==> src/rtl/cpu_pkg.sv <==
// rtl/cpu_pkg.sv - shared MEM-stage types and constants
package cpu_pkg;
  typedef enum logic {
    ST_IDLE = 1'b0,
    ST_BUSY = 1'b1
  } mem_state_t;

  localparam int TIMEOUT_DEFAULT = 15;
  localparam int CNT_W           = 4;
endpackage

==> src/rtl/mem_wb.sv <==
// rtl/mem_wb.sv - MEM/WB pipeline register with stall-enable and bubble insertion
module mem_wb (
  input  logic        clk,
  input  logic        rst,
  input  logic        en,
  input  logic        bubble,
  input  logic        reg_write,
  input  logic        mem_to_reg,
  input  logic        read_en,
  input  logic [31:0] read_data,
  input  logic [31:0] alu_result,
  input  logic [4:0]  rd,
  output logic        wb_RegWrite,
  output logic        wb_MemtoReg,
  output logic [31:0] wb_read_data,
  output logic [31:0] wb_alu_result,
  output logic [4:0]  wb_rd
);
  always_ff @(posedge clk) begin
    if (rst) begin
      wb_RegWrite   <= 1'b0;
      wb_MemtoReg   <= 1'b0;
      wb_read_data  <= '0;
      wb_alu_result <= '0;
      wb_rd         <= '0;
    end else if (bubble) begin
      // Only the control bits are cleared; data fields are don't-care in a bubble
      wb_RegWrite <= 1'b0;
      wb_MemtoReg <= 1'b0;
    end else if (en) begin
      wb_RegWrite   <= reg_write;
      wb_MemtoReg   <= mem_to_reg;
      wb_alu_result <= alu_result;
      wb_rd         <= rd;
      if (read_en) wb_read_data <= read_data;
    end
  end
endmodule

==> src/rtl/mem_stage.sv <==
// rtl/mem_stage.sv - MEM pipeline stage: data-memory handshake, timeout, branch resolution
module mem_stage
  import cpu_pkg::*;
#(
  parameter int TIMEOUT = TIMEOUT_DEFAULT
) (
  input  logic        clk,
  input  logic        rst,
  input  logic        RegWrite,
  input  logic        MemtoReg,
  input  logic        Branch,
  input  logic        MemRead,
  input  logic        MemWrite,
  input  logic        Jump,
  input  logic        ALU_zero,
  input  logic [31:0] jump_addr,
  input  logic [31:0] branch_addr,
  input  logic [31:0] ALU_result,
  input  logic [31:0] wdata,
  input  logic [4:0]  rd,
  output logic        dmem_req,
  output logic        dmem_we,
  output logic [31:0] dmem_addr,
  output logic [31:0] dmem_wdata,
  input  logic        dmem_ready,
  input  logic [31:0] dmem_rdata,
  output logic        mem_stall,
  output logic        pc_redirect,
  output logic [31:0] pc_target,
  output logic        flush,
  output logic        mem_error,
  output logic        wb_RegWrite,
  output logic        wb_MemtoReg,
  output logic [31:0] wb_read_data,
  output logic [31:0] wb_alu_result,
  output logic [4:0]  wb_rd
);
  mem_state_t       state;
  logic [CNT_W-1:0] busy_cnt;
  logic             access;
  logic             misalign;
  logic             start;
  logic             busy;
  logic             done;
  logic             timeout;

  assign access   = MemRead | MemWrite;
  assign misalign = access & (ALU_result[1:0] != 2'b00);
  assign start    = (state == ST_IDLE) & access & !misalign;
  assign busy     = (state == ST_BUSY);
  assign done     = busy & dmem_ready;
  // busy_cnt is 0 in the first BUSY cycle, so TIMEOUT-1 marks the last allowed one
  assign timeout  = busy & !dmem_ready & (busy_cnt == CNT_W'(TIMEOUT - 1));

  assign dmem_req   = busy;
  assign dmem_we    = MemWrite;
  assign dmem_addr  = ALU_result;
  assign dmem_wdata = wdata;

  assign mem_stall   = start | (busy & !dmem_ready & !timeout);
  assign pc_redirect = Jump | (Branch & ALU_zero);
  assign pc_target   = Jump ? jump_addr : branch_addr;
  assign flush       = pc_redirect & !mem_stall;

  always_ff @(posedge clk) begin
    if (rst) begin
      state     <= ST_IDLE;
      busy_cnt  <= '0;
      mem_error <= 1'b0;
    end else begin
      if (state == ST_IDLE) begin
        if (start) begin
          state    <= ST_BUSY;
          busy_cnt <= '0;
        end
      end else if (done || timeout) begin
        state <= ST_IDLE;
      end else begin
        busy_cnt <= busy_cnt + 1'b1;
      end
      if (((state == ST_IDLE) && misalign) || timeout) mem_error <= 1'b1;
    end
  end

  mem_wb u_mem_wb (
    .clk          (clk),
    .rst          (rst),
    .en           (!mem_stall),
    .bubble       (mem_stall),
    .reg_write    (RegWrite & !misalign & !timeout),
    .mem_to_reg   (MemtoReg),
    .read_en      (done),
    .read_data    (dmem_rdata),
    .alu_result   (ALU_result),
    .rd           (rd),
    .wb_RegWrite  (wb_RegWrite),
    .wb_MemtoReg  (wb_MemtoReg),
    .wb_read_data (wb_read_data),
    .wb_alu_result(wb_alu_result),
    .wb_rd        (wb_rd)
  );
endmodule

==> config.mk <==
export PLATFORM = asap7
export DESIGN_NAME = mem_stage
export DESIGN_NICKNAME = d
export VERILOG_FILES = /design/src/rtl/cpu_pkg.sv /design/src/rtl/mem_wb.sv /design/src/rtl/mem_stage.sv
export SDC_FILE = /design/constraint.sdc
export NUM_CORES = 1
export LEC_CHECK = 0
export BUFFER_PORTS_ARGS = -buffer_cell BUFx2_ASAP7_75t_R
export CAP_MARGIN = 20
export CORE_ASPECT_RATIO = 1.75
export CORE_UTILIZATION = 44
export CORNER = TC
export CTS_BUF_LIST = BUFx8_ASAP7_75t_R
export CTS_CLUSTER_DIAMETER = 25
export CTS_CLUSTER_SIZE = 24
export DETAILED_ROUTE_END_ITERATION = 6
export PLACE_DENSITY_LB_ADDON = 0.1
export REMOVE_ABC_BUFFERS = 1
export SLEW_MARGIN = 20
export SYNTH_ARGS = -nofsm -noshare
export SYNTH_HDL_FRONTEND = slang
export SYNTH_HIERARCHICAL = 1
export SYNTH_MINIMUM_KEEP_SIZE = 0
export SYNTH_SLANG_ARGS = --single-unit
==> constraint.sdc <==
# times in ps, capacitances in fF
create_clock -name clk -period 380 [get_ports clk]
set_clock_uncertainty 5 [all_clocks]
set_input_delay 114 -clock clk [delete_from_list [all_inputs] [get_ports clk]]
set_output_delay 114 -clock clk [all_outputs]
set_load 1 [all_outputs]
==> results of run 1 <==
[kinds of logic after synthesis]
group           synth area share
simple gates               0.241
compound gates             0.197
flops                      0.363
buf+inv                    0.200
[metrics by stage]
stage / area, um2 / TNS [ps] / setup WS [ps]
final: 81.4 / 0 / 8.72
after global routing: 81.4 / 0 / 1.44
after CTS: 81.2 / 0 / 2.95
after detailed placement: 79.0 / 0 / 10.7
after global placement: 79.0 / 0 / 12.2
after floorplan: 53.5 / -1060 / -22.2
[final cells by class]
cell class              instances  area, um2  area share
clock inverters                 6      0.452     0.00555
flip-flops and latches         77       22.5       0.276
multi-input cells             274       27.1       0.333
well taps                     114       3.32      0.0408
inverters                      85       3.91      0.0480
repair buffers                299       22.4       0.276
clock buffers                  10       1.75      0.0215
[worst paths after layout]
| kind | startpoint | to | slack, ps | cells past startpoint |
|---|---|---|---|---|
| worst max-delay path | dmem_req | mem_stall | 9 | 5 |
| worst min-delay path | mem_error | mem_error | 67 | 2 |
| worst max register to register | dmem_req | u_mem_wb/wb_read_data[8] | 54 | 7 |
| worst min register to register | mem_error | mem_error | 67 | 2 |
[flip-flops by register name, indices dropped and copies added, names as in the netlist]
signal,count
u_mem_wb/wb_alu_result,32
mem_error,1
u_mem_wb/wb_MemtoReg,1
dmem_req,1
u_mem_wb/wb_rd,5
busy_cnt,4
u_mem_wb/wb_RegWrite,1
u_mem_wb/wb_read_data,32
[layout by cell type, fill, tap and decap left out, types with 2 or more instances in the layout]
cell	Yosys	routed
INVx3	2	3
AO21x2	30	30
AOI21x1	3	3
OR4x1	3	3
AND5x1	32	32
NAND2x1	5	5
NOR2x1	38	38
AND3x1	4	4
DFFHQNx1	77	76
OA211x2	40	40
BUFx6f	7	7
AO33x2	2	2
BUFx8	0	10
AND2x2	34	34
INVx4	1	2
INVx2	1	4
BUFx2	90	283
BUFx3	10	9
OR3x1	38	38
INVx6	1	2
INVx1	80	80
AND2x4	2	2
AO21x1	38	38
[per-layer routing]
metal  global-route usage  wire length (um)  part of all wire
M2                  0.192               567              0.31
M4                  0.106               345              0.19
M6                0.00915                16            0.0086
M3                  0.185               744              0.40
M5                 0.0665               173             0.093
M7                0.00522                 9            0.0048
[power groups by stage]
stage / Sequential (mW) / Clock (mW) / Combinational, mW
floorplan: 0.274 / 0 / 0.0740
global placement: 0.275 / 0 / 0.153
detailed placement: 0.275 / 0 / 0.154
CTS: 0.267 / 0.186 / 0.154
global route: 0.268 / 0.193 / 0.161
finish: 0.267 / 0.184 / 0.154
[tightest hold or removal path, cell delays in order (launching register included)]
cell      delay, ps
DFFHQNx1         53
OA211x2          25
NOR2x1            8
[what timing repair did]
| action | CTS | global route |
|---|---|---|
| setup buffers | 0 | 3 |
| setup endpoints to repair | 1 | 1 |
| hold buffers | 0 | 0 |
| resized for setup | 1 | 0 |
| pin swaps | 0 | 1 |
==> metrics.txt, run 1 <==
status=completed; placed cell count=approximately 850; fmax=around 2700 MHz; Post-Route Utilization=0.594; Die H=17.7 um; FILL cells=~840; share of the synthesized area in the top cell type=0.363; share of cells above drive strength 1=0.577; Worst Max-Slew Pin Slew=about 160 ps; crit share post-route=0.977; Yosys top cell by area=DFFHQNx1; clock latency on the worst-skew pair=roughly 53 ps; min Tclk post-route=371 ps; Slew Viols, Final=0; count of warnings emitted by yosys=33; list of most frequent post-synthesis cells=BUFx2, INVx1, DFFHQNx1, OA211x2; Boundary Pins=~350; peak supply drop=between 0.002 and 0.0025 V; drt first pass iters=4; deepest clock path buffer count=2; Mapped Cells=~540; worst path arrival time=~250 ps; Starting Density=0.452; clock root buffer=BUFx8; worst-path fanout max=7; DRT antenna net count=0; Final Power=between 0.6 and 0.7 mW; row count=57; global-route wire length before repair=~2800 um; power per cell area=around 7400 mW/mm2; Setup crit start kind=flop; Hold Fails Final Rpt=0; Net Switching=0.163 mW; slew margin rel.=0.496; pin count of the biggest net entering global routing=70; DRC=0; vias in the first global route=around 5500; core area=between 100 and 150 um2; Comb power frac=0.255; Post-Syn Area per Cell=0.114 um2; drt total wl=about 1900 um; clk slew on worst S/H paths=roughly 16 ps; Synth area leaders=DFFHQNx1, BUFx2, OA211x2, AND5x1, INVx1; post-synth cell types=27; CP peak stage delay=about 74 ps; Seq/Total Area, Yosys=0.363; Seq cells post-synth=77; die area=around 190 um2; gpl congestion=0.570; Net Sw Frac=0.270; Worst EP required=around 260 ps; Int Pwr=0.441 mW; Synth Cell Area=61.9 um2; die width=11.0 um; Iter 0 DRT Violations=150; Lkg Pwr=74.9 nW; Main synth FF type=DFFHQNx1; vias per cell=6.41; ANT cells=0; final cell count without fillers=~870; H-tree level count=3; fin nets=921; post-DP HPWL=between 1000 and 1500 um; Setup CP Type=flop to output pin; final setup vio count=0; CP Capture Type=output pin; CP Cell Sequence=OR2x2 -> AO31x2 -> AND2x4 -> INVx6 -> BUFx2; unrepaired setup endpoints after global routing=false; All-Layer GR Usage=0.111; Hold Path Class=flop to flop; max_cap viols=0; port buffer count=about 280; delay-heaviest family, CP=flip-flops; CP Buf/Inv Count=2; sequential group share of total power=0.442; Sink Count=77; Area growth, synth to finish=31.5%; vias=roughly 5500; count leader, synth=BUFx2; clock share of power=0.303; Worst Hold Margin=approximately 67 ps; CP max stage cell=DFFHQNx2; share of flip-flops with an asynchronous set or reset=0; WL per Instance=roughly 2.1 um; CTS tree=built; grt total ovfl=0; CTS Buf Count=9
(Power assumes the default switching activity.)
==> run 2: changes to the inputs <==
- CORE_MARGIN: unset -> 3
==> run 2 against run 1 <==
Compared with the run above:
- die area is 67% higher
- largest power group unchanged
- combinational power up 3%
- worst setup slack better by 3.4 ps
==> metrics.txt, run 2 (synthesis results as in run 1) <==
power per cell area=7520 mW/mm2 (was 7430 mW/mm2); peak supply drop=0.00331 V (was 0.00228 V); CP max stage cell=DFFHQNx2 (unchanged); highest-count cells in the layout ignoring fill and taps=BUFx2, INVx1, DFFHQNx1, OA211x2 (unchanged); Hold Fails Final Rpt=0 (unchanged); Slew Viols, Final=0 (unchanged); CP Cell Sequence=OR2x2 -> AO31x2 -> AND2x4 -> INVx6 -> BUFx2 (unchanged); Area growth, synth to finish=32.5% (was 31.5%); placed cell count=850 (was 846); worst reg2reg setup slack=53 ps (was 54 ps); WL per Instance=2.82 um (was 2.15 um); All-Layer GR Usage=0.0862 (was 0.111); crit share post-route=0.968 (was 0.977); Die H=21.7 um (was 17.7 um); die area=325 um2 (was 194 um2); final setup vio count=0 (unchanged); CTS tree=built (unchanged); CP Capture Type=output pin (unchanged); Sink Count=77 (unchanged); grt total ovfl=0 (unchanged); CP Buf/Inv Count=2 (unchanged); worst path arrival time=249 ps (was 252 ps); clock latency on the worst-skew pair=53 ps (about the same); Regs by FF count=u_mem_wb/wb_alu_result (32), u_mem_wb/wb_read_data (32), u_mem_wb/wb_rd (5) (unchanged); DRC=0 (unchanged); reg2reg path depth=9 (was 7); core area=137 um2 (unchanged); vias=5619 (was 5541); vias per cell=6.48 (was 6.41); max_cap viols=0 (unchanged); most common cell after layout, fill and taps aside=BUFx2 (unchanged); delay-heaviest family, CP=flip-flops (unchanged); port buffer count=283 (unchanged); Worst Max-Slew Pin Slew=121 ps (was 161 ps); min Tclk post-route=368 ps (was 371 ps); end of the worst hold path=mem_error (unchanged); Iter 0 DRT Violations=124 (was 150); CP peak stage delay=75 ps (was 74 ps); Hold Crit Depth=2 (unchanged); deepest clock path buffer count=2 (unchanged); Lkg Pwr=75.7 nW (was 74.9 nW); Crit Reg-Reg Startpoint=dmem_req (unchanged); die width=15.0 um (was 11.0 um); Starting Density=0.452 (unchanged); Setup CP Type=flop to output pin (unchanged); post-DP HPWL=2070 um (was 1480 um); gpl congestion=0.554 (was 0.570); global-route wire length before repair=3450 um (was 2760 um); vias in the first global route=5676 (was 5506); fin nets=923 (was 921); DRT antenna net count=0 (unchanged); clk slew on worst S/H paths=17 ps (was 16 ps); unrepaired setup endpoints after global routing=false (unchanged); status=completed (unchanged); Boundary Pins=348 (unchanged); worst-path fanout max=7 (unchanged); pin count of the biggest net entering global routing=60 (was 70); Final Power=0.617 mW (was 0.605 mW); H-tree level count=3 (unchanged); FILL cells=803 (was 836); Hold Path Class=flop to flop (unchanged); ANT cells=0 (unchanged); Setup crit start kind=flop (unchanged); row count=57 (unchanged); hold path start=mem_error (unchanged); r2r endpoint=u_mem_wb/wb_read_data[1] (was u_mem_wb/wb_read_data[8]); Worst EP required=261 ps (about the same); final cell count without fillers=867 (was 865); fmax=2720 MHz (was 2690 MHz); CTS Buf Count=9 (unchanged); share of cells above drive strength 1=0.578 (was 0.577); clock root buffer=BUFx8 (unchanged); drt first pass iters=4 (unchanged); drt total wl=2450 um (was 1860 um); slew margin rel.=0.622 (was 0.496)
[run 2: changes by cell type in the layout (fill, tap and decap cells not counted)]
cell          previous run  this run
INVx2                    4         3
CKINVDCx5p33             0         1
INVx4                    2         1
INVx5                    0         2
INVx3                    3         2
BUFx6f                   7         9
[run 2: where the power goes]
part	switching [mW]	leakage (nW)	total, mW	internal (mW)
logic	0.0722	55.4	0.158	0.0854
registers	0.00586	17.3	0.267	0.261
clock network	0.0951	3.04	0.193	0.0977
[run 2: how the worst max path moves through the flow]
stage               startpoint                         to  slack (ps)  cells after the start
floorplan           dmem_ready  u_mem_wb/wb_alu_result[0]         -22                      7
global placement    dmem_ready  u_mem_wb/wb_read_data[26]           3                     10
detailed placement  dmem_ready  u_mem_wb/wb_read_data[11]       -0.05                     10
CTS                   dmem_req                  mem_stall           6                      5
global route          dmem_req                  mem_stall           6                      5
finish                dmem_req                  mem_stall          12                      5
[run 2: area by class of cell]
| class | count | area [um2] | share of cell area |
|---|---|---|---|
| clock buffer | 10 | 1.75 | 0.0213 |
| sequential | 77 | 22.5 | 0.274 |
| timing repair buffer | 301 | 22.7 | 0.277 |
| clock inverter | 6 | 0.758 | 0.00924 |
| inverter | 85 | 3.91 | 0.0476 |
| tap | 114 | 3.32 | 0.0405 |
| multi-input combinational | 274 | 27.1 | 0.330 |
[run 2: worst min-delay path: stages, from the launching register on]
cell and delay [ps]:
DFFHQNx1 52, OA211x2 25, NOR2x1 8
[run 2: what timing repair did]
action                                  CTS  global route
hold buffers                              0             0
gates resized for setup                   1             0
endpoints found under the setup margin    1             1
setup buffers                             0             1
endpoints found under the hold margin     0             0
[run 2: routing by layer]
layer / up-vias / routed length [um] / track usage
M1: 2159 / - / -
M2: 2721 / 626 / 0.119
M3: 475 / 905 / 0.138
M4: 212 / 578 / 0.113
M5: 44 / 292 / 0.0580
M6: 8 / 43 / 0.0161
M7: - / 0 / 0
[run 2: through the flow]
stage / hold slack, ps / utilization / setup WS [ps] / area [um2] / TNS [ps]
2_1_floorplan: 63.9 / - / -22.2 / 53.5 / -1060
3_3_place_gp: 66.4 / 0.579 / 3.08 / 79.4 / 0
3_5_place_dp: 66.5 / 0.579 / -0.0479 / 79.4 / -0.0479
4_1_cts: 66.7 / 0.598 / 5.64 / 82.0 / 0
5_1_grt: 68.9 / 0.598 / 5.91 / 82.0 / 0
6_report: 66.2 / 0.598 / 12.1 / 82.0 / 0
